The PDK used here is ASAP7 with modified .lib files: the timing, capacitance and power values were changed, while the .lef, .gds and wire RC files are unchanged. All results below are for the modified .lib, and differ from what the original PDK gives.

==> config.mk <==
export PLATFORM = asap7
export DESIGN_NAME = nirs_frame_packer
export DESIGN_NICKNAME = d
export VERILOG_FILES = /design/src/rtl/nirs_pkg.sv /design/src/rtl/nirs_sample_buf.sv /design/src/rtl/nirs_frame_packer.sv
export SDC_FILE = /design/constraint.sdc
export NUM_CORES = 1
export LEC_CHECK = 0
export BUFFER_PORTS_ARGS = -buffer_cell BUFx4_ASAP7_75t_R
export CORE_ASPECT_RATIO = 1.5
export CORE_UTILIZATION = 65
export CORNER = TC
export CTS_CLUSTER_SIZE = 28
export DETAILED_ROUTE_END_ITERATION = 6
export GPL_TIMING_DRIVEN = 0
export PLACE_DENSITY_LB_ADDON = 0.3
export SETUP_SLACK_MARGIN = 10.0
export SLEW_MARGIN = 20
export SYNTH_ARGS = -nofsm -noshare
export SYNTH_HDL_FRONTEND = slang
export SYNTH_SLANG_ARGS = --single-unit
export TC_NLDM_LIB_FILES = /design/modified/asap7sc7p5t_AO_RVT_TT_nldm_211120.lib /design/modified/asap7sc7p5t_INVBUF_RVT_TT_nldm_220122.lib /design/modified/asap7sc7p5t_OA_RVT_TT_nldm_211120.lib /design/modified/asap7sc7p5t_SIMPLE_RVT_TT_nldm_211120.lib /design/modified/asap7sc7p5t_SEQ_RVT_TT_nldm_220123.lib
==> constraint.sdc <==
# times in ps, capacitances in fF
create_clock -name clock -period 810 [get_ports clock]
set_clock_uncertainty 5 [all_clocks]
set_input_delay 81 -clock clock [delete_from_list [all_inputs] [get_ports clock]]
set_output_delay 81 -clock clock [all_outputs]
set_load 2 [all_outputs]
==> src/rtl/nirs_pkg.sv <==
// Shared definitions for the NIRS frame packer: sync bytes, frame sizing, FSM states.
package nirs_pkg;

    localparam int SAMPLE_W = 24;
    localparam logic [7:0] PKG_SYNC0 = 8'hA5;
    localparam logic [7:0] PKG_SYNC1 = 8'h5A;

    typedef enum logic [2:0] {
        IDLE       = 3'd0,
        COLLECT    = 3'd1,
        WAIT_SPACE = 3'd2,
        HEADER     = 3'd3,
        DATA       = 3'd4,
        CHECKSUM   = 3'd5
    } state_t;

    // Two sync bytes, frame count, source, 3 bytes per detector, checksum.
    function automatic int frame_bytes(input int n_det);
        return 3 * n_det + 5;
    endfunction

endpackage

==> src/rtl/nirs_sample_buf.sv <==
// Simple dual-port scan buffer, one 24-bit word per detector, registered read.
module nirs_sample_buf
    import nirs_pkg::*;
#(
    parameter int N_DET = 32,
    parameter int AW    = (N_DET > 1) ? $clog2(N_DET) : 1
) (
    input  logic                clock,
    input  logic                we,
    input  logic [AW-1:0]       waddr,
    input  logic [SAMPLE_W-1:0] wdata,
    input  logic [AW-1:0]       raddr,
    output logic [SAMPLE_W-1:0] rdata
);

    logic [SAMPLE_W-1:0] mem [N_DET];

    always_ff @(posedge clock) begin
        if (we) begin
            mem[waddr] <= wdata;
        end
        rdata <= mem[raddr];
    end

endmodule

==> src/rtl/nirs_frame_packer.sv <==
// Buffers one detector scan and writes it as a single framed, checksummed packet
// into the shared byte FIFO, only once the whole frame is known to fit.
module nirs_frame_packer
    import nirs_pkg::*;
#(
    parameter int         N_DET      = 32,
    parameter int         FIFO_DEPTH = 8192,
    parameter logic [7:0] SYNC0      = PKG_SYNC0,
    parameter logic [7:0] SYNC1      = PKG_SYNC1
) (
    input  logic                clock,
    input  logic                rst_n,
    input  logic                scan_start,
    input  logic [4:0]          source_idx,
    input  logic                sample_valid,
    input  logic [SAMPLE_W-1:0] sample_data,
    input  logic [12:0]         fifo_wrusedw,
    input  logic                fifo_full,
    output logic                fifo_wr_en,
    output logic [7:0]          fifo_data_in,
    output logic                busy,
    output logic [7:0]          frame_cnt,
    output logic                ovf_err
);

    localparam int            IW       = $clog2(N_DET + 1);
    localparam int            AW       = (N_DET > 1) ? $clog2(N_DET) : 1;
    localparam int            FB       = frame_bytes(N_DET);
    localparam logic [13:0]   DEPTH_14 = 14'(FIFO_DEPTH);
    localparam logic [13:0]   FB_14    = 14'(FB);
    localparam logic [IW-1:0] LAST_IDX = IW'(N_DET - 1);

    state_t               state;
    state_t               state_nx;
    logic [IW-1:0]        sidx;
    logic [1:0]           bidx;
    logic [4:0]           src_q;
    logic [7:0]           csum;
    logic [13:0]          free_space;
    logic                 tx_active;
    logic                 accept;
    logic                 csum_add;
    logic [7:0]           tx_byte;
    logic                 ovf_set;
    logic                 buf_we;
    logic [AW-1:0]        buf_waddr;
    logic [AW-1:0]        buf_raddr;
    logic [SAMPLE_W-1:0]  rd_data;

    nirs_sample_buf #(
        .N_DET (N_DET),
        .AW    (AW)
    ) u_buf (
        .clock (clock),
        .we    (buf_we),
        .waddr (buf_waddr),
        .wdata (sample_data),
        .raddr (buf_raddr),
        .rdata (rd_data)
    );

    // 14-bit subtraction so a bogus used-word count cannot wrap into "plenty of room".
    assign free_space = DEPTH_14 - {1'b0, fifo_wrusedw};
    assign accept     = tx_active & ~fifo_full;
    assign buf_we     = (state == COLLECT) && sample_valid;
    assign buf_waddr  = scan_start ? '0 : AW'(sidx);

    always_ff @(posedge clock or negedge rst_n) begin
        if (!rst_n) begin
            state <= IDLE;
        end else begin
            state <= state_nx;
        end
    end

    always_comb begin
        state_nx = state;
        case (state)
            IDLE: begin
                if (scan_start) state_nx = COLLECT;
            end
            COLLECT: begin
                if (scan_start) begin
                    if (sample_valid && N_DET == 1) state_nx = WAIT_SPACE;
                end else if (sample_valid && sidx == LAST_IDX) begin
                    state_nx = WAIT_SPACE;
                end
            end
            WAIT_SPACE: begin
                if (free_space >= FB_14) state_nx = HEADER;
            end
            HEADER: begin
                if (!fifo_full && bidx == 2'd3) state_nx = DATA;
            end
            DATA: begin
                if (!fifo_full && bidx == 2'd2 && sidx == LAST_IDX) state_nx = CHECKSUM;
            end
            CHECKSUM: begin
                if (!fifo_full) state_nx = IDLE;
            end
            default: state_nx = IDLE;
        endcase
    end

    // Read address runs one step ahead of the byte pointer so the registered
    // buffer output is ready on the cycle its first byte is sent.
    always_comb begin
        tx_active = 1'b0;
        csum_add  = 1'b0;
        tx_byte   = 8'h00;
        buf_raddr = AW'(sidx);
        case (state)
            HEADER: begin
                tx_active = 1'b1;
                buf_raddr = '0;
                case (bidx)
                    2'd0:    tx_byte = SYNC0;
                    2'd1:    tx_byte = SYNC1;
                    2'd2:    begin tx_byte = frame_cnt;        csum_add = 1'b1; end
                    default: begin tx_byte = {3'b000, src_q};  csum_add = 1'b1; end
                endcase
            end
            DATA: begin
                tx_active = 1'b1;
                csum_add  = 1'b1;
                case (bidx)
                    2'd0:    tx_byte = rd_data[23:16];
                    2'd1:    tx_byte = rd_data[15:8];
                    default: tx_byte = rd_data[7:0];
                endcase
                if (!fifo_full && bidx == 2'd2) buf_raddr = AW'(sidx + 1'b1);
            end
            CHECKSUM: begin
                tx_active = 1'b1;
                tx_byte   = csum;
            end
            default: ;
        endcase
    end

    assign busy    = (state != IDLE);
    assign ovf_set = ((state == IDLE) && sample_valid)
                   || ((state == COLLECT) && scan_start)
                   || ((state inside {WAIT_SPACE, HEADER, DATA, CHECKSUM})
                       && (scan_start || sample_valid));

    always_ff @(posedge clock or negedge rst_n) begin
        if (!rst_n) begin
            sidx         <= '0;
            bidx         <= 2'd0;
            csum         <= 8'h00;
            frame_cnt    <= 8'h00;
            ovf_err      <= 1'b0;
            fifo_wr_en   <= 1'b0;
            fifo_data_in <= 8'h00;
        end else begin
            fifo_wr_en <= accept;
            if (accept) fifo_data_in <= tx_byte;
            if (accept && csum_add) csum <= csum + tx_byte;
            if (ovf_set) ovf_err <= 1'b1;
            case (state)
                IDLE: begin
                    if (scan_start) sidx <= '0;
                end
                COLLECT: begin
                    if (scan_start) begin
                        sidx <= sample_valid ? IW'(1) : '0;
                    end else if (sample_valid) begin
                        sidx <= sidx + 1'b1;
                    end
                end
                WAIT_SPACE: begin
                    sidx <= '0;
                    bidx <= 2'd0;
                    csum <= 8'h00;
                end
                HEADER: begin
                    if (!fifo_full) bidx <= bidx + 2'd1;
                end
                DATA: begin
                    if (!fifo_full) begin
                        if (bidx == 2'd2) begin
                            bidx <= 2'd0;
                            sidx <= sidx + 1'b1;
                        end else begin
                            bidx <= bidx + 2'd1;
                        end
                    end
                end
                CHECKSUM: begin
                    if (!fifo_full) frame_cnt <= frame_cnt + 8'd1;
                end
                default: ;
            endcase
        end
    end

    always_ff @(posedge clock) begin
        if (scan_start && (state == IDLE || state == COLLECT)) begin
            src_q <= source_idx;
        end
    end

endmodule

==> asap7_excerpts/config.mk <==
# Excerpt of asap7/config.mk
# A value set with ?= is a default, which the design's own settings replace.
export DONT_USE_CELLS          = *x1p*_ASAP7* *xp*_ASAP7*
export DONT_USE_CELLS          += SDF* ICG*
export PLACE_DENSITY ?= 0.60
export MIN_ROUTING_LAYER       ?= M2
export MIN_CLK_ROUTING_LAYER   ?= M4
export MAX_ROUTING_LAYER       ?= M7
==> asap7_excerpts/tech.lef <==
# Excerpt of asap7/lef/asap7_tech_1x_201209.lef
LAYER M1
  TYPE ROUTING ;
  DIRECTION VERTICAL ;
  PITCH 0.036 ;
  WIDTH 0.018 ;
END M1
LAYER M2
  TYPE ROUTING ;
  DIRECTION HORIZONTAL ;
  WIDTH 0.018 ;
  PITCH 0.045 0.036 ;
END M2
LAYER M3
  TYPE ROUTING ;
  DIRECTION VERTICAL ;
  PITCH 0.036 ;
  WIDTH 0.018 ;
END M3
LAYER M4
  TYPE ROUTING ;
  DIRECTION HORIZONTAL ;
  PITCH 0.048 ;
  WIDTH 0.024 ;
END M4
LAYER M5
  TYPE ROUTING ;
  DIRECTION VERTICAL ;
  PITCH 0.048 ;
  WIDTH 0.024 ;
END M5
LAYER M6
  TYPE ROUTING ;
  DIRECTION HORIZONTAL ;
  PITCH 0.064 ;
  WIDTH 0.032 ;
END M6
LAYER M7
  TYPE ROUTING ;
  DIRECTION VERTICAL ;
  PITCH 0.064 ;
  WIDTH 0.032 ;
  TYPE ROUTING ;
  DIRECTION VERTICAL ;
END M7
# Excerpt of asap7/lef/asap7sc7p5t_28_R_1x_220121a.lef
SITE asap7sc7p5t
  CLASS CORE ;
  SIZE 0.054 BY 0.270 ;
END asap7sc7p5t
==> asap7_excerpts/setRC.tcl <==
# Excerpt of asap7/setRC.tcl
# kohm/um and fF/um, for estimates until the routed wires are extracted.
set_layer_rc -layer M2 -resistance 4.62311E-02 -capacitance 1.84542E-01
set_layer_rc -layer M3 -resistance 3.63251E-02 -capacitance 1.53955E-01
set_layer_rc -layer M4 -resistance 2.03083E-02 -capacitance 1.89434E-01
set_layer_rc -layer M5 -resistance 1.93005E-02 -capacitance 1.71593E-01
set_layer_rc -layer M6 -resistance 1.18619E-02 -capacitance 1.76146E-01
set_layer_rc -layer M7 -resistance 1.25311E-02 -capacitance 1.47030E-01
set_wire_rc -signal -resistance 3.23151E-02 -capacitance 1.73323E-01
set_wire_rc -clock -resistance 5.13971E-02 -capacitance 1.44549E-01
==> asap7_excerpts/modified/cells.lib <==
/* modified .lib (not the original values) */
/* Excerpt of the modified library that the flow read. It holds, for a selection of cell families,
   the type with the most total area after synthesis (run 1). It also covers part of the worst setup
   path after synthesis (run 1). Delay tables are given for some arcs of that path, cut to the rows
   and columns near its slews and loads. Of an arc's conditions, only those that set its delay on
   the path are kept. The other tables are samples, cut to their first index points. Units and
   nominal conditions, the same in each file, are given once. Other cells, attributes and tables are
   omitted. */
/* /design/modified/asap7sc7p5t_AO_RVT_TT_nldm_211120.lib (modified) */
library (asap7sc7p5t_AO_RVT_TT_nldm_211120) {
  delay_model : table_lookup;
  capacitive_load_unit (1,ff);
  leakage_power_unit : "1pW";
  time_unit : "1ps";
  voltage_unit : "1V";
  input_threshold_pct_fall : 50;
  input_threshold_pct_rise : 50;
  nom_voltage : 0.7;
  output_threshold_pct_fall : 50;
  output_threshold_pct_rise : 50;
  slew_lower_threshold_pct_fall : 10;
  slew_lower_threshold_pct_rise : 10;
  slew_upper_threshold_pct_fall : 90;
  slew_upper_threshold_pct_rise : 90;
  lu_table_template (delay_template_7x7_x1) {
    variable_1 : input_net_transition;
    variable_2 : total_output_net_capacitance;
  }
  power_lut_template (power_template_7x7_x1) {
    variable_1 : input_transition_time;
    variable_2 : total_output_net_capacitance;
  }
  cell (AO21x1_ASAP7_75t_R) {
    area : 0.08748;
    leakage_power () {
      value : 112.84;
    }
    pin (Y) {
      direction : output;
      function : "(A1 * A2) + (B)";
      timing () {
        related_pin : "B";
        timing_sense : positive_unate;
        timing_type : combinational;
        when : "(!A1 * A2)";
        cell_fall (delay_template_7x7_x1) {
          index_1 ("5, 10");
          index_2 ("0.72, 1.44, 2.88");
          values ( \
            "16.648, 19.089, 23.3023", \
            "17.6467, 20.0879, 24.2987" \
          );
        }
      }
      internal_power () {
        related_pin : "B";
        when : "(!A1 * !A2)";
        rise_power (power_template_7x7_x1) {
          index_1 ("5, 10, 20");
          index_2 ("0.72, 1.44, 2.88");
          values ( \
            "0.101072, 0.105126, 0.108445", \
            "0.096912, 0.100737, 0.104178", \
            "0.092836, 0.0960597, 0.100402" \
          );
        }
      }
    }
    pin (A1) {
      direction : input;
      capacitance : 0.528224;
      rise_capacitance : 0.528224;
      fall_capacitance : 0.520105;
    }
    pin (A2) {
      direction : input;
      capacitance : 0.541519;
      rise_capacitance : 0.541519;
      fall_capacitance : 0.541129;
    }
    pin (B) {
      direction : input;
      capacitance : 0.5422;
      rise_capacitance : 0.536284;
      fall_capacitance : 0.5422;
    }
  }
}
/* /design/modified/asap7sc7p5t_INVBUF_RVT_TT_nldm_220122.lib (modified) */
library (asap7sc7p5t_INVBUF_RVT_TT_nldm_211120) {
  lu_table_template (delay_template_7x7_x1) {
    variable_1 : input_net_transition;
    variable_2 : total_output_net_capacitance;
  }
  cell (BUFx2_ASAP7_75t_R) {
    area : 0.0729;
    leakage_power () {
      value : 126.876;
    }
    pin (Y) {
      direction : output;
      function : "A";
      timing () {
        related_pin : "A";
        timing_sense : positive_unate;
        timing_type : combinational;
        cell_rise (delay_template_7x7_x1) {
          index_1 ("5, 10, 20");
          index_2 ("5.76, 11.52, 23.04");
          values ( \
            "21.2332, 30.4943, 48.7783", \
            "22.7047, 31.9107, 50.1746", \
            "25.2281, 34.4319, 52.7335" \
          );
        }
      }
    }
    pin (A) {
      direction : input;
      capacitance : 0.454137;
      rise_capacitance : 0.454137;
      fall_capacitance : 0.454095;
    }
  }
  cell (INVx1_ASAP7_75t_R) {
    area : 0.04374;
    leakage_power () {
      value : 43.9966;
    }
    pin (Y) {
      direction : output;
      function : "!A";
      timing () {
        related_pin : "A";
        timing_sense : negative_unate;
        timing_type : combinational;
        cell_rise (delay_template_7x7_x1) {
          index_1 ("10, 20, 40");
          index_2 ("1.44, 2.88, 5.76");
          values ( \
            "6.62106, 9.86835, 16.3807", \
            "8.7031, 12.0638, 18.5008", \
            "11.7982, 16.0946, 22.7783" \
          );
        }
      }
    }
    pin (A) {
      direction : input;
      capacitance : 0.60133;
      rise_capacitance : 0.60133;
      fall_capacitance : 0.601058;
    }
  }
}
/* /design/modified/asap7sc7p5t_OA_RVT_TT_nldm_211120.lib (modified) */
library (asap7sc7p5t_OA_RVT_TT_nldm_211120) {
  lu_table_template (delay_template_7x7_x1) {
    variable_1 : input_net_transition;
    variable_2 : total_output_net_capacitance;
  }
  cell (OA211x2_ASAP7_75t_R) {
    area : 0.11664;
    leakage_power () {
      value : 126.757;
    }
    pin (Y) {
      direction : output;
      function : "(A1 * B * C) + (A2 * B * C)";
      timing () {
        related_pin : "B";
        timing_sense : positive_unate;
        timing_type : combinational;
        when : "(A1 * A2 * C)";
        cell_fall (delay_template_7x7_x1) {
          index_1 ("5, 10");
          index_2 ("1.44, 2.88");
          values ( \
            "27.0193, 30.1063", \
            "28.3633, 31.4761" \
          );
        }
      }
    }
    pin (A1) {
      direction : input;
      capacitance : 0.405116;
      rise_capacitance : 0.400992;
      fall_capacitance : 0.405116;
    }
    pin (A2) {
      direction : input;
      capacitance : 0.429034;
      rise_capacitance : 0.42882;
      fall_capacitance : 0.429034;
    }
    pin (B) {
      direction : input;
      capacitance : 0.326864;
      rise_capacitance : 0.326864;
      fall_capacitance : 0.321666;
    }
    pin (C) {
      direction : input;
      capacitance : 0.335697;
      rise_capacitance : 0.335697;
      fall_capacitance : 0.32856;
    }
  }
}
/* /design/modified/asap7sc7p5t_SIMPLE_RVT_TT_nldm_211120.lib (modified) */
library (asap7sc7p5t_SIMPLE_RVT_TT_nldm_211120) {
  lu_table_template (delay_template_7x7_x1) {
    variable_1 : input_net_transition;
    variable_2 : total_output_net_capacitance;
  }
  power_lut_template (power_template_7x7_x1) {
    variable_1 : input_transition_time;
    variable_2 : total_output_net_capacitance;
  }
  cell (AND2x2_ASAP7_75t_R) {
    area : 0.08748;
    leakage_power () {
      value : 136.305;
    }
    pin (Y) {
      direction : output;
      function : "(A * B)";
    }
    pin (A) {
      direction : input;
      capacitance : 0.391494;
      rise_capacitance : 0.391494;
      fall_capacitance : 0.380783;
    }
    pin (B) {
      direction : input;
      capacitance : 0.426321;
      rise_capacitance : 0.42608;
      fall_capacitance : 0.426321;
    }
  }
  cell (AND3x1_ASAP7_75t_R) {
    area : 0.08748;
    pin (Y) {
      direction : output;
      function : "(A * B * C)";
      timing () {
        related_pin : "B";
        timing_sense : positive_unate;
        timing_type : combinational;
        cell_rise (delay_template_7x7_x1) {
          index_1 ("5, 10, 20, 40");
          index_2 ("1.44, 2.88");
          values ( \
            "24.3026, 30.1878", \
            "25.3337, 31.2055", \
            "27.3724, 33.236", \
            "31.0318, 36.9848" \
          );
        }
      }
    }
    pin (A) {
      direction : input;
      capacitance : 0.477702;
      rise_capacitance : 0.477173;
      fall_capacitance : 0.477702;
    }
    pin (B) {
      direction : input;
      capacitance : 0.447942;
      rise_capacitance : 0.447942;
      fall_capacitance : 0.438292;
    }
    pin (C) {
      direction : input;
      capacitance : 0.447355;
      rise_capacitance : 0.447355;
      fall_capacitance : 0.436814;
    }
  }
  cell (MAJx2_ASAP7_75t_R) {
    area : 0.13122;
    leakage_power () {
      value : 269.398;
    }
    pin (Y) {
      direction : output;
      function : "(A * B) + (A * C) + (B * C)";
      timing () {
        related_pin : "A";
        timing_sense : positive_unate;
        timing_type : combinational;
        cell_rise (delay_template_7x7_x1) {
          index_1 ("5, 10, 20");
          index_2 ("1.44, 2.88");
          values ( \
            "16.1368, 19.0002", \
            "17.2353, 20.093", \
            "19.644, 22.4905" \
          );
        }
      }
    }
    pin (A) {
      direction : input;
      capacitance : 0.573713;
      rise_capacitance : 0.573364;
      fall_capacitance : 0.573713;
    }
    pin (B) {
      direction : input;
      capacitance : 1.0826;
      rise_capacitance : 1.07402;
      fall_capacitance : 1.0826;
    }
    pin (C) {
      direction : input;
      capacitance : 0.92065;
      rise_capacitance : 0.92065;
      fall_capacitance : 0.919851;
    }
  }
  cell (NAND2x1_ASAP7_75t_R) {
    area : 0.08748;
    leakage_power () {
      value : 87.5861;
    }
    pin (Y) {
      direction : output;
      function : "(!A) + (!B)";
      timing () {
        related_pin : "B";
        timing_sense : negative_unate;
        timing_type : combinational;
        cell_fall (delay_template_7x7_x1) {
          index_1 ("10, 20, 40");
          index_2 ("0.72, 1.44");
          values ( \
            "7.49223, 9.45254", \
            "9.39854, 12.0601", \
            "11.8714, 15.5473" \
          );
        }
      }
    }
    pin (A) {
      direction : input;
      capacitance : 0.772343;
      rise_capacitance : 0.772343;
      fall_capacitance : 0.744097;
    }
    pin (B) {
      direction : input;
      capacitance : 0.772458;
      rise_capacitance : 0.771298;
      fall_capacitance : 0.772458;
    }
  }
  cell (NOR2x1_ASAP7_75t_R) {
    area : 0.08748;
    leakage_power () {
      value : 82.0628;
    }
    pin (Y) {
      direction : output;
      function : "(!A * !B)";
      timing () {
        related_pin : "A";
        timing_sense : negative_unate;
        timing_type : combinational;
        cell_rise (delay_template_7x7_x1) {
          index_1 ("5, 10");
          index_2 ("0.72, 1.44");
          values ( \
            "7.97669, 10.388", \
            "9.26898, 11.6994" \
          );
        }
      }
      internal_power () {
        related_pin : "B";
        rise_power (power_template_7x7_x1) {
          index_1 ("5, 10");
          index_2 ("0.72, 1.44");
          values ( \
            "0.216677, 0.220923", \
            "0.209807, 0.216342" \
          );
        }
      }
    }
    pin (A) {
      direction : input;
      capacitance : 0.771047;
      rise_capacitance : 0.742082;
      fall_capacitance : 0.771047;
    }
    pin (B) {
      direction : input;
      capacitance : 0.783229;
      rise_capacitance : 0.783229;
      fall_capacitance : 0.781327;
    }
  }
  cell (OR2x2_ASAP7_75t_R) {
    area : 0.08748;
    pin (Y) {
      direction : output;
      function : "(A) + (B)";
      timing () {
        related_pin : "B";
        timing_sense : positive_unate;
        timing_type : combinational;
        cell_fall (delay_template_7x7_x1) {
          index_1 ("20, 40");
          index_2 ("1.44, 2.88");
          values ( \
            "20.4913, 23.0596", \
            "24.9496, 27.5564" \
          );
        }
      }
    }
    pin (A) {
      direction : input;
      capacitance : 0.395239;
      rise_capacitance : 0.386457;
      fall_capacitance : 0.395239;
    }
    pin (B) {
      direction : input;
      capacitance : 0.406196;
      rise_capacitance : 0.406196;
      fall_capacitance : 0.405256;
    }
  }
  cell (OR3x1_ASAP7_75t_R) {
    area : 0.08748;
    leakage_power () {
      value : 94.835;
    }
    pin (Y) {
      direction : output;
      function : "(A) + (B) + (C)";
    }
    pin (A) {
      direction : input;
      capacitance : 0.461377;
      rise_capacitance : 0.461377;
      fall_capacitance : 0.459741;
    }
    pin (B) {
      direction : input;
      capacitance : 0.431388;
      rise_capacitance : 0.42256;
      fall_capacitance : 0.431388;
    }
    pin (C) {
      direction : input;
      capacitance : 0.431611;
      rise_capacitance : 0.421959;
      fall_capacitance : 0.431611;
    }
  }
  cell (TIEHIx1_ASAP7_75t_R) {
    area : 0.04374;
    leakage_power () {
      value : 0.780381;
    }
    pin (H) {
      direction : output;
      function : "1";
    }
  }
  cell (XNOR2x2_ASAP7_75t_R) {
    area : 0.16038;
    leakage_power () {
      value : 331.152;
    }
    pin (Y) {
      direction : output;
      function : "(A * B) + (!A * !B)";
      timing () {
        related_pin : "A";
        timing_sense : positive_unate;
        timing_type : combinational;
        when : "B";
        cell_rise (delay_template_7x7_x1) {
          index_1 ("5, 10");
          index_2 ("1.44, 2.88, 5.76");
          values ( \
            "14.7471, 17.2359, 21.5099", \
            "15.5247, 18.0131, 22.288" \
          );
        }
      }
    }
    pin (A) {
      direction : input;
      capacitance : 0.748944;
      rise_capacitance : 0.745663;
      fall_capacitance : 0.748944;
    }
    pin (B) {
      direction : input;
      capacitance : 0.724068;
      rise_capacitance : 0.724068;
      fall_capacitance : 0.643543;
    }
  }
}
/* /design/modified/asap7sc7p5t_SEQ_RVT_TT_nldm_220123.lib (modified) */
library (asap7sc7p5t_SEQ_RVT_TT_nldm_220123) {
  lu_table_template (delay_template_7x7) {
    variable_1 : input_net_transition;
    variable_2 : total_output_net_capacitance;
  }
  power_lut_template (passive_power_template_7x1) {
    variable_1 : input_transition_time;
  }
  cell (DFFHQNx1_ASAP7_75t_R) {
    area : 0.2916;
    leakage_power () {
      value : 241.224;
    }
    pin (QN) {
      direction : output;
      function : "IQN";
      timing () {
        related_pin : "CLK";
        timing_sense : non_unate;
        timing_type : rising_edge;
        cell_rise (delay_template_7x7) {
          index_1 ("5, 10, 20");
          index_2 ("0.72, 1.44");
          values ( \
            "25.7871, 28.4672", \
            "26.7362, 29.4193", \
            "28.5283, 31.2122" \
          );
        }
      }
    }
    pin (CLK) {
      direction : input;
      capacitance : 0.379789;
      rise_capacitance : 0.379574;
      fall_capacitance : 0.379789;
      internal_power () {
        when : "(!D * !QN)";
        fall_power (passive_power_template_7x1) {
          index_1 ("5, 10, 20");
          values ( \
            "0.682866, 0.678782, 0.671762" \
          );
        }
      }
    }
    pin (D) {
      direction : input;
      capacitance : 0.447058;
      rise_capacitance : 0.447058;
      fall_capacitance : 0.444565;
    }
    ff (IQN,IQNN) {
      clocked_on : "CLK";
      next_state : "!D";
    }
  }
}
Results with the modified .lib:
-- Use of the excerpt's cells after synthesis (run 1)
- cells by type (cell type ; count ; area of all instances (um2)):
    DFFHQNx1 ; 797 ; 232.405
    AO21x1 ; 897 ; 78.470
    NOR2x1 ; 783 ; 68.497
    OA211x2 ; 401 ; 46.773
    NAND2x1 ; 323 ; 28.256
    BUFx2 ; 374 ; 27.265
    INVx1 ; 338 ; 14.784
    OR3x1 ; 120 ; 10.498
    OR2x2 ; 107 ; 9.360
    AND2x2 ; 34 ; 2.974
    AND3x1 ; 24 ; 2.100
    XNOR2x2 ; 10 ; 1.604
    MAJx2 ; 4 ; 0.525
    TIEHIx1 ; 1 ; 0.044
    other types (22) ; 307 ; 45.358
    all cells ; 4520 ; 568.912

-- Cell delays on the worst setup path before layout (run 1)
No wires, ideal clock.
- path kind: input to register
- arrival at the input port: 81.0 ps
- arc by arc (cell type ; arc ; edge in and out ; slew at the input (ps) ; fanout ; output load (fF) ; cell delay (ps)):
    BUFx3 ; A->Y ; fall->fall ; 0.0 ; 8 ; 4.84 ; 15.8
    INVx1 ; A->Y ; fall->rise ; 12.4 ; 6 ; 2.88 ; 10.4
    AND3x1 ; B->Y ; rise->rise ; 15.9 ; 2 ; 2.00 ; 28.8
    NAND2x2 ; B->Y ; rise->fall ; 21.5 ; 10 ; 6.44 ; 17.7
    OR2x2 ; B->Y ; fall->fall ; 23.4 ; 3 ; 2.42 ; 23.0
    OAI21x1 ; B->Y ; fall->rise ; 11.0 ; 1 ; 1.02 ; 6.6
    BUFx6f ; A->Y ; rise->rise ; 14.8 ; 10 ; 6.64 ; 16.8
    BUFx6f ; A->Y ; rise->rise ; 11.3 ; 10 ; 4.70 ; 14.7
    BUFx2 ; A->Y ; rise->rise ; 9.0 ; 10 ; 7.71 ; 25.5
    NAND2x1 ; B->Y ; rise->fall ; 29.9 ; 1 ; 0.32 ; 8.9
    OA211x2 ; B->Y ; fall->fall ; 9.9 ; 1 ; 0.54 ; 26.4
    AO21x1 ; B->Y ; fall->fall ; 9.6 ; 1 ; 0.43 ; 16.6
    OA211x2 ; A2->Y ; fall->fall ; 6.5 ; 1 ; 0.44 ; 22.5
    OR4x1 ; D->Y ; fall->fall ; 9.4 ; 1 ; 0.44 ; 27.0
- data arrival time: 341.8 ps
- data required time: 801.8 ps
- path slack: 460.0 ps

Results with the modified .lib:
==> results of run 1 <==
==> area by class of cell <==
cell class,count,share of cell area (%)
repair buffers,60,1.02
plain buffers,413,5.27
clock buffers,62,2.78
well taps,266,1.29
inverters,338,2.45
multi-input cells,2934,45.8
flip-flops and latches,834,40.9
tie cells,37,0.269
clock inverters,15,0.186
==> worst paths after layout <==
path | end | slack [ps] | cells past startpoint
worst min register to register | ovf_err$_DFFE_PN0P_ | 25 | 1
worst max-delay path | u_buf.mem[10][22]$_DFFE_PP_ | 423 | 8
max in group asynchronous | sidx[4]$_DFFE_PN0P_ | 757 | 1
min in group clock | ovf_err$_DFFE_PN0P_ | 25 | 1
worst min-delay path | fifo_data_in[2]$_DFFE_PN0P_ | 18 | 1
worst max register to register | u_buf.mem[10][22]$_DFFE_PP_ | 423 | 8
==> power breakdown <==
part	switching (mW)	leakage (nW)	internal [mW]
sequential	0.0942	186	1.78
clock	0.366	25.2	0.435
combinational	0.824	337	0.883
==> placed cells by master, fill, tap and decap left out, types with 4 or more instances in the layout <==
cell	instances
AO21x1	897
DFFHQNx1	797
NOR2x1	783
OA211x2	401
BUFx2	378
INVx1	338
NAND2x1	323
OR3x1	120
OAI21x1	113
OR2x2	107
BUFx4	60
BUFx16f	44
OA21x2	37
DFFASRHQNx1	37
TIEHIx1	37
AND2x2	34
OR4x1	26
AND3x1	24
BUFx3	20
BUFx6f	16
AOI21x1	13
AND4x1	13
BUFx8	13
XNOR2x2	10
OAI22x1	6
INVx3	6
INVx2	5
BUFx4f	4
AO32x1	4
MAJx2	4
==> worst reg2reg max path, stage by stage, from the launching register on <==
cell and delay [ps]:
DFFASRHQNx1 43, AND2x2 31, AND2x2 25, AND3x1 57, AND3x1 70, AND4x1 47
BUFx2 32, BUFx2 39, AO21x1 25
==> cell usage after synthesis (all sizes together), types with 3 or more instances <==
| cell | instances |
|---|---|
| OA21 | 37 |
| OR3 | 120 |
| NAND2 | 325 |
| AO221 | 3 |
| MAJ | 4 |
| INV | 338 |
| AOI21 | 13 |
| OAI21 | 113 |
| DFFHQN | 797 |
| NOR2 | 783 |
| XNOR2 | 10 |
| OAI22 | 6 |
| OA211 | 401 |
| OA22 | 3 |
| AND4 | 13 |
| AND2 | 36 |
| BUF | 413 |
| OR4 | 26 |
| OR2 | 107 |
| XOR2 | 3 |
| AO32 | 4 |
| AND3 | 24 |
| AO21 | 897 |
| DFFASRHQN | 37 |
==> flip-flops by register name, indices dropped and copies added, names as in the netlist <==
signal	flops
u_buf.mem	768
u_buf.rdata	24
csum	8
fifo_data_in	8
frame_cnt	8
sidx	6
src_q	5
state	3
bidx	2
fifo_wr_en	1
ovf_err	1
==> routing by layer <==
metal | vias to the layer above | track usage, % | routed length [µm]
M7 | - | 0.143 | 19
M6 | 7 | 0.0567 | 19
M5 | 17 | 7.06 | 952
M4 | 417 | 3.83 | 1920
M3 | 3237 | 38.1 | 7660
M2 | 22452 | 35.5 | 4280
M1 | 15223 | - | -
==> metrics by stage <==
step | total power, mW | instance area [µm²] | hold WS (ps) | util [%] | setup slack (ps)
5_1_grt | 4.46 | 602 | 14.9 | 69.6 | 427
6_report | 4.39 | 602 | 18.5 | 69.6 | 423
3_3_place_gp | 3.58 | 584 | 25.1 | 67.6 | 387
2_1_floorplan | 3.28 | 570 | 24.0 | - | 460
3_5_place_dp | 3.59 | 584 | 25.1 | 67.6 | 388
4_1_cts | 4.35 | 602 | 13.7 | 69.6 | 434
==> cells by family after synthesis <==
group	count (synthesis)	synth area share [%]
AND/OR/NAND/NOR	1435	22.2
flip-flops	834	43.3
AO/OA/AOI/OAI	1481	25.8
XOR/XNOR	13	0.366
adder cells (fa/ha/maj)	5	0.128
buffers and inverters	751	8.18
other	1	0.00769
==> flow_metrics.py, run 1 <==
metrics = {
    "setup_path": {
        "crit_path_top_delay_cell": "AND3x1",
        "max_stage_delay_ps": 70,
        "cp_cell_sequence": "AND2x2 > AND2x2 > AND3x1 > AND3x1 > AND4x1 > BUFx2 > BUFx2 > AO21x1",
        "crit_type": "reg2reg",
        "cpLargestDelayFamily": "simple AND/OR/NAND/NOR gates",
        "required_ps": 869,
        "r2r_start": "state[1]$_DFFE_PN0P_",
        "path_buf_inv": 2,
        "cp-startpoint": "state[1]$_DFFE_PN0P_",
        "cp-end-kind": "flop",
        "critPathArrivalTime_ps": 447,
        "path_max_fanout": 10,
        "start_kind": "flop",
    },
    "synthesis": {
        "synth_area_leaders": "DFFHQNx1 41%, AO21x1 14%, NOR2x1 12%",
        "async_flop_share_pct": 4.44,
        "yosysSeqAreaShare_pct": 43.3,
        "synthDominantCellAreaShare_pct": 40.9,
        "synth_top_flop_cell": "DFFHQNx1",
        "synth_cells": 4520,
        "syn_area_per_cell_um2": 0.126,
        "ys_types": 36,
        "yosys_warnings": 1,
        "yosysTopAreaCell": "DFFHQNx1",
        "synth-seq-cells": 834,
        "netlist_area_um2": 569,
    },
    "pwr": {
        "leakage_nw": 548,
        "irDropWorstVdd_v": 0.00286,
        "p_per_area_nw_per_um2": 7280,
    },
    "route": {
        "drtIter0Drc": 1172,
        "drcViolationCount": 0,
        "drt_wl_total_um": 14900,
        "first_pass_iters": 5,
        "vias_per_cell": 8.34,
        "wl_per_cell_um": 3.00,
        "via_count": 41353,
        "antenna_left": 0,
    },
    "sta": {
        "setup_tns_ps": 0,
        "tightest_slew_ps": 105,
        "rsz0062_at_grt": "no",
        "hold_viol_final": 0,
        "finalMaxSlewViolations": 0,
        "finalCritPeriodShare_pct": 47.8,
        "relSlewSlack_pct": 67.0,
        "final.min_clock_period_ps": 387,
        "finalSetupViolations": 0,
        "fmax_ghz": 2.58,
    },
    "cts": {
        "cts-buffers-inserted": 43,
        "cts_hold_buf": 0,
        "clockRootBuffer": "BUFx8",
        "cts_sinks": 834,
        "postCtsSetupRepairBufs": 0,
        "cts_max_path_buffers": 3,
        "cts_resized": 0,
        "htree_levels": 2,
        "clk_pin_slew_ps": 13,
        "cts_tree": "done",
        "worstSkewPairLatency_ps": 78,
    },
    "floorplanning": {
        "core_area_um2": 865,
        "ios": 66,
        "die_y_um": 38.2,
        "fp.dieArea_um2": 1000,
        "die_w_um": 26.2,
        "rows": 133,
        "start_util_pct": 65.8,
    },
    "layout": {
        "final_nets": 4709,
        "multi_input_area_um2": 276,
        "area_growth_pct": 5.86,
        "final_layout_size_suffix_gt1_share_pct": 24.7,
        "finalNonFillerCells": 4959,
        "fillers": 4542,
        "diodes": 0,
        "register_area_um2": 246,
    },
    "placement": {
        "portBuffers": 60,
        "gp_congestion": 0.680,
        "dp_hpwl_um": 11100,
        "placed_cells": 4882,
    },
    "grt": {
        "grt_overflow": 0,
        "grtUsageTotal_pct": 17.4,
        "grt_max_degree": 38,
        "grt_pass1_wl_um": 21300,
        "grt_pass1_vias": 36284,
    },
    "status": {
        "outcome": "finished, final reports clean",
    },
    "hold_path": {
        "hp-class": "in2async",
    },
    "job": {
        "max_cap_viol_count": 0,
    },
}
Power figures use the tool's default switching activity.
==> run 2, diff against run 1 <==
--- a/config.mk
+++ b/config.mk
@@ -7,7 +7,7 @@
 export LEC_CHECK = 0
 export BUFFER_PORTS_ARGS = -buffer_cell BUFx4_ASAP7_75t_R
 export CORE_ASPECT_RATIO = 1.5
-export CORE_UTILIZATION = 65
+export CORE_UTILIZATION = 57
 export CORNER = TC
 export CTS_CLUSTER_SIZE = 28
 export DETAILED_ROUTE_END_ITERATION = 6
==> constraint.sdc (replaced) <==
# times in ps, capacitances in fF
create_clock -name clock -period 311 [get_ports clock]
set_clock_uncertainty 5 [all_clocks]
set_input_delay 31.1 -clock clock [delete_from_list [all_inputs] [get_ports clock]]
set_output_delay 31.1 -clock clock [all_outputs]
set_load 2 [all_outputs]
Results with the modified .lib:
==> flow_metrics.py, run 2 (synthesized netlist as in run 1, its figures left out) <==
metrics = {
    "route": {
        "drcViolationCount": 0,
        "highest_layer": "M7",
        "wl_m3_um": 8050,
        "wl_per_cell_um": 2.97,
        "vias_per_cell": 7.99,
        "m2_length_um": 4720,
        "antenna_left": 0,
        "drt_wl_total_um": 15300,
        "wl_m4_um": 1730,
        "drtIter0Drc": 1203,
        "via_count": 41154,
        "first_pass_iters": 7,
    },
    "pwr": {
        "intPower_mw": 8.15,
        "p_comb_share_pct": 40.4,
        "p_sw_mw": 3.44,
        "clkPwrFrac_pct": 17.4,
        "swShare_pct": 29.6,
        "leakage_nw": 568,
        "irDropWorstVdd_v": 0.00830,
        "seqPwrFrac_pct": 42.2,
        "p_per_area_nw_per_um2": 18800,
    },
    "placement": {
        "gp_congestion": 0.679,
        "placed_cells": 4974,
        "portBuffers": 60,
        "pre_cts_slack_ps": -81.4,
        "dp_hpwl_um": 11300,
    },
    "setup_path": {
        "reg2reg_slack_ps": -28,
        "max_stage_delay_ps": 44,
        "crit_type": "reg2reg",
        "path_max_fanout": 7,
        "required_ps": 379,
        "start_kind": "flop",
        "cpLargestDelayFamily": "simple AND/OR/NAND/NOR gates",
        "critPathArrivalTime_ps": 406,
        "path_depth": 12,
        "rr_endpoint": "u_buf.rdata[17]$_DFF_P_",
        "rr_worst_depth": 12,
        "cp_cell_sequence": "AND2x4 > AND2x4 > NAND2x2 > OR2x2 > AOI21x1 > AO21x2 > BUFx6f > BUFx12f > OA211x2 > OR3x1 > OA211x2 > OR4x1",
        "cp-end-kind": "flop",
        "path_buf_inv": 2,
        "r2r_start": "state[1]$_DFFE_PN0P_",
        "crit_path_top_delay_cell": "DFFASRHQNx1",
    },
    "cts": {
        "cts_tree": "done",
        "cts-buffers-inserted": 43,
        "cts_sinks": 834,
        "worstSkewPairLatency_ps": 79,
        "clockRootBuffer": "BUFx8",
        "cts_max_path_buffers": 3,
        "htree_levels": 2,
        "clk_pin_slew_ps": 14,
    },
    "layout": {
        "finalNonFillerCells": 5148,
        "regMostFlops": "u_buf.mem",
        "multi_input_area_um2": 276,
        "top_regs": "u_buf.mem (768), u_buf.rdata (24)",
        "final_common_cell": "AO21x1",
        "final_layout_size_suffix_gt1_share_pct": 26.3,
        "final_nets": 4805,
        "register_area_um2": 246,
        "area_growth_pct": 8.33,
        "fillers": 5306,
        "largest_reg_flops": 768,
        "final_cell_mix": "896 x AO21x1, 797 x DFFHQNx1, 783 x NOR2x1",
        "final_util_pct": 62.0,
        "diodes": 0,
    },
    "sta": {
        "tightest_slew_ps": 119,
        "rsz0062_at_grt": "yes",
        "finalCritPeriodShare_pct": 109,
        "finalMaxSlewViolations": 0,
        "finalSetupViolations": 25,
        "fmax_ghz": 2.95,
        "fin_ws_ps": -28.0,
        "final.min_clock_period_ps": 339,
        "relSlewSlack_pct": 62.8,
        "hold_viol_final": 0,
    },
    "floorplanning": {
        "ios": 66,
        "core_area_um2": 995,
        "rows": 143,
        "die_y_um": 40.7,
        "start_util_pct": 57.2,
        "die_w_um": 27.8,
        "fp.dieArea_um2": 1130,
    },
    "grt": {
        "grt_pass1_wl_um": 21800,
        "grt_pass1_vias": 36095,
        "grtUsageTotal_pct": 15.9,
        "grt_max_degree": 38,
        "grt_overflow": 0,
    },
    "hold_path": {
        "hp-class": "in2async",
    },
    "job": {
        "max_cap_viol_count": 0,
    },
    "status": {
        "violations": "setup timing",
        "outcome": "complete, but fails checks",
    },
}
[run 2: cell types whose count changed in the layout (fill, tap and decap cells not counted), sizes merged]
| cell | change |
|---|---|
| BUF | +91 |
| INV | +6 |
[run 2: layer usage]
metal,global-route usage (%),vias to the layer above
M1,-,15416
M2,32.3,22600
M3,35.6,2776
M4,3.56,346
M5,5.22,12
M6,0,4
M7,0.137,-
[run 2: final cells by class]
cell class | instances | area share (%)
Multi-Input combinational cell | 2934 | 44.9
Sequential cell | 834 | 40.0
Buffer | 413 | 5.78
Clock buffer | 57 | 2.50
Inverter | 338 | 2.40
Timing Repair Buffer | 156 | 2.28
Tap cell | 358 | 1.69
Tie cell | 37 | 0.263
Clock inverter | 21 | 0.251
[run 2: how the worst max path moves through the flow]
| stage | end | from | slack [ps] |
|---|---|---|---|
| global placement | u_buf.mem[17][20]$_DFFE_PP_ | state[1]$_DFFE_PN0P_ | -81 |
| floorplan | csum[6]$_DFFE_PN0P_ | bidx[0]$_DFFE_PN0P_ | 6 |
| finish | u_buf.rdata[17]$_DFF_P_ | state[1]$_DFFE_PN0P_ | -28 |
| global route | u_buf.rdata[22]$_DFF_P_ | state[0]$_DFFE_PN0P_ | -29 |
| detailed placement | u_buf.mem[17][17]$_DFFE_PP_ | state[1]$_DFFE_PN0P_ | -81 |
| CTS | u_buf.rdata[22]$_DFF_P_ | state[0]$_DFFE_PN0P_ | -18 |
[run 2: what timing repair did]
item / 4_1_cts / 5_1_grt
hold buffers: 72 / 0
hold endpoints to repair: 105 / 0
pin swaps: 44 / 8
resized for setup: 108 / 52
endpoints found under the setup margin: 585 / 398
cloned: 3 / 1
setup buffers: 16 / 4
[run 2: power by group through the flow]
stage	clock (mW)	sequential (mW)	combinational, mW
2_1_floorplan	0	4.95	3.60
3_3_place_gp	0	4.99	4.37
3_5_place_dp	0	4.99	4.39
4_1_cts	2.00	4.89	4.56
5_1_grt	2.09	4.90	4.80
6_report	2.02	4.89	4.68
[run 2: per-stage QoR]
| step | total power, mW | hold WS [ps] | cell area, µm² | setup TNS, ps |
|---|---|---|---|---|
| detailed placement | 9.38 | 25.7 | 587 | -23668 |
| global placement | 9.36 | 25.8 | 587 | -25016 |
| global route | 11.8 | 0.874 | 616 | -609 |
| finish | 11.6 | 1.89 | 616 | -520 |
| CTS | 11.5 | 1.50 | 615 | -353 |
| floorplan | 8.55 | 14.5 | 571 | 0 |
[run 2: worst register-to-register path: stages, from the launching register on]
cell	delay (ps)
DFFASRHQNx1	44
AND2x4	25
AND2x4	17
NAND2x2	13
OR2x2	21
AOI21x1	11
AO21x2	29
BUFx6f	21
BUFx12f	22
OA211x2	31
OR3x1	30
OA211x2	35
OR4x1	29
==> run 3, diff against run 2 <==
--- a/config.mk
+++ b/config.mk
@@ -5,12 +5,14 @@
 export SDC_FILE = /design/constraint.sdc
 export NUM_CORES = 1
 export LEC_CHECK = 0
-export BUFFER_PORTS_ARGS = -buffer_cell BUFx4_ASAP7_75t_R
+export CELL_PAD_IN_SITES_DETAIL_PLACEMENT = 2
+export CELL_PAD_IN_SITES_GLOBAL_PLACEMENT = 2
 export CORE_ASPECT_RATIO = 1.5
-export CORE_UTILIZATION = 57
+export CORE_UTILIZATION = 39
 export CORNER = TC
 export CTS_CLUSTER_SIZE = 28
 export DETAILED_ROUTE_END_ITERATION = 6
+export DONT_BUFFER_PORTS = 1
 export GPL_TIMING_DRIVEN = 0
 export PLACE_DENSITY_LB_ADDON = 0.3
 export SETUP_SLACK_MARGIN = 10.0
Results with the modified .lib:
==> flow_metrics.py, run 3 (synthesized netlist as in run 1, its figures left out) <==
metrics = {
    "status": {
        "outcome": "complete, but fails checks",
        "violations": "setup timing",
    },
    "setup_path": {
        "crit_type": "reg2reg",
        "start_kind": "flop",
        "r2r_start": "state[0]$_DFFE_PN0P_",
        "required_ps": 369,
        "rr_worst_depth": 14,
        "max_stage_delay_ps": 35,
        "reg2reg_slack_ps": -42,
        "cp_common_cell": "BUFx6f",
        "crit_path_top_delay_cell": "OA211x2",
        "cp_cell_sequence": "BUFx6f > AND2x4 > AND2x4 > NAND2x2 > BUFx6f > NOR2x1 > AO21x2 > BUFx6f > BUFx12f > BUFx12f > OA211x2 > OR3x1 > OA211x2 > OR4x1",
        "critPathArrivalTime_ps": 411,
        "rr_endpoint": "u_buf.rdata[16]$_DFF_P_",
        "path_max_fanout": 7,
        "cp-end-kind": "flop",
    },
    "cts": {
        "worstSkewPairLatency_ps": 75,
        "clockRootBuffer": "BUFx16f",
        "cts_tree": "done",
        "cts_sinks": 834,
        "cts-buffers-inserted": 48,
        "clk_pin_slew_ps": 12,
        "htree_levels": 2,
        "cts_max_path_buffers": 3,
    },
    "route": {
        "via_count": 41856,
        "antenna_left": 0,
        "wl_per_cell_um": 3.55,
        "drt_wl_total_um": 18600,
        "drcViolationCount": 0,
        "vias_per_cell": 8.00,
        "drtIter0Drc": 999,
        "first_pass_iters": 4,
    },
    "layout": {
        "regMostFlops": "u_buf.mem",
        "fillers": 8965,
        "top_regs": "u_buf.mem (768), u_buf.rdata (24)",
        "largest_reg_flops": 768,
        "final_layout_size_suffix_gt1_share_pct": 26.5,
        "final_common_cell": "AO21x1",
        "area_growth_pct": 10.6,
        "final_nets": 4807,
        "finalNonFillerCells": 5230,
        "diodes": 0,
        "final_cell_mix": "896 x AO21x1, 797 x DFFHQNx1, 782 x NOR2x1",
        "multi_input_area_um2": 277,
        "register_area_um2": 246,
    },
    "sta": {
        "finalSetupViolations": 25,
        "tightest_slew_ps": 119,
        "fmax_ghz": 2.83,
        "final.min_clock_period_ps": 353,
        "rsz0062_at_grt": "yes",
        "fin_ws_ps": -41.9,
        "relSlewSlack_pct": 62.9,
        "finalCritPeriodShare_pct": 113,
        "hold_viol_final": 0,
        "finalMaxSlewViolations": 0,
    },
    "placement": {
        "pre_cts_slack_ps": -85.6,
        "dp_hpwl_um": 13600,
        "gp_congestion": 0.614,
        "portBuffers": 0,
        "placed_cells": 4987,
    },
    "grt": {
        "grt_pass1_wl_um": 25800,
        "grtUsageTotal_pct": 13.4,
        "grt_pass1_vias": 38944,
        "grt_max_degree": 38,
        "grt_overflow": 0,
    },
    "pwr": {
        "irDropWorstVdd_v": 0.00641,
        "p_per_area_nw_per_um2": 20200,
        "leakage_nw": 586,
        "power.total_mw": 12.7,
    },
    "hold_path": {
        "hp-class": "in2reg",
        "min_path_cells": 3,
        "hold_path_end": "u_buf.mem[5][19]$_DFFE_PP_",
        "hold_start": "sample_data[19]",
    },
    "floorplanning": {
        "rows": 172,
        "core_area_um2": 1450,
        "fp.dieArea_um2": 1620,
        "die_w_um": 33.2,
        "start_util_pct": 39.3,
        "ios": 66,
        "die_y_um": 48.8,
    },
    "job": {
        "max_cap_viol_count": 0,
    },
}
-- run 3: cell count changes in the layout (fill, tap and decap cells not counted), moves of 3 or more --
cell | before | now
INVx5 | 4 | 1
BUFx12f | 10 | 17
BUFx4 | 61 | 0
BUFx24 | 0 | 46
BUFx4f | 16 | 21
BUFx16f | 42 | 11
BUFx2 | 352 | 394
INVx4 | 3 | 6
-- run 3: metal layers --
metal	wire [µm]	vias up	global-route usage [%]
M1	-	15427	-
M4	1130	193	2.09
M2	6660	24601	27.6
M6	5	0	0
M5	508	6	2.73
M3	10300	1629	31.6
M7	0	-	0
-- run 3: worst max-delay path, delay by kind of cell, from the launching register on --
family | cells | cell delay, ps
AOI/OAI and AO/OA | 3 | 89
and+or+nand+nor | 6 | 120
buffers and inverters | 5 | 85
DFF | 1 | 32
-- run 3: layout make-up --
cell class	instances	area share, %
tap	431	2.00
clock buffer	69	4.07
sequential	834	39.2
buffer	413	5.84
inverter	338	2.35
multi-input combinational	2934	44.0
tie	37	0.257
clock inverter	21	0.341
timing repair buffer	153	1.97
-- run 3: worst max path at each step --
stage                          from                          end  cells past startpoint
2_1_floorplan   bidx[0]$_DFFE_PN0P_          csum[6]$_DFFE_PN0P_                     13
4_1_cts        state[0]$_DFFE_PN0P_       u_buf.rdata[7]$_DFF_P_                     13
3_5_place_dp   state[1]$_DFFE_PN0P_  u_buf.mem[18][12]$_DFFE_PP_                      8
6_report       state[0]$_DFFE_PN0P_      u_buf.rdata[16]$_DFF_P_                     14
5_1_grt        state[0]$_DFFE_PN0P_      u_buf.rdata[16]$_DFF_P_                     14
3_3_place_gp   state[1]$_DFFE_PN0P_  u_buf.mem[18][11]$_DFFE_PP_                      8
-- run 3: what timing repair did --
action,CTS,global route
resized for setup,147,49
endpoints found under the hold margin,794,0
endpoints found under the setup margin,672,454
hold buffers,115,0
setup buffers,24,6
pin swaps,20,60
gates cloned,6,2
-- run 3: power by group --
group | internal (mW) | total, mW | switching (mW)
clock | 1.85 | 2.92 | 1.07
sequential | 4.64 | 4.89 | 0.243
combinational | 2.50 | 4.90 | 2.40
-- run 3: metrics by stage --
step / TNS, ps / hold slack (ps) / util [%] / instance area (µm²)
6_report: -838 / 10.7 / 43.5 / 629
5_1_grt: -1021 / 5.28 / 43.5 / 629
4_1_cts: -561 / 0.339 / 43.3 / 627
3_5_place_dp: -27113 / 15.5 / 40.3 / 583
3_3_place_gp: -26917 / 15.3 / 40.3 / 583
2_1_floorplan: 0 / 14.5 / - / 571
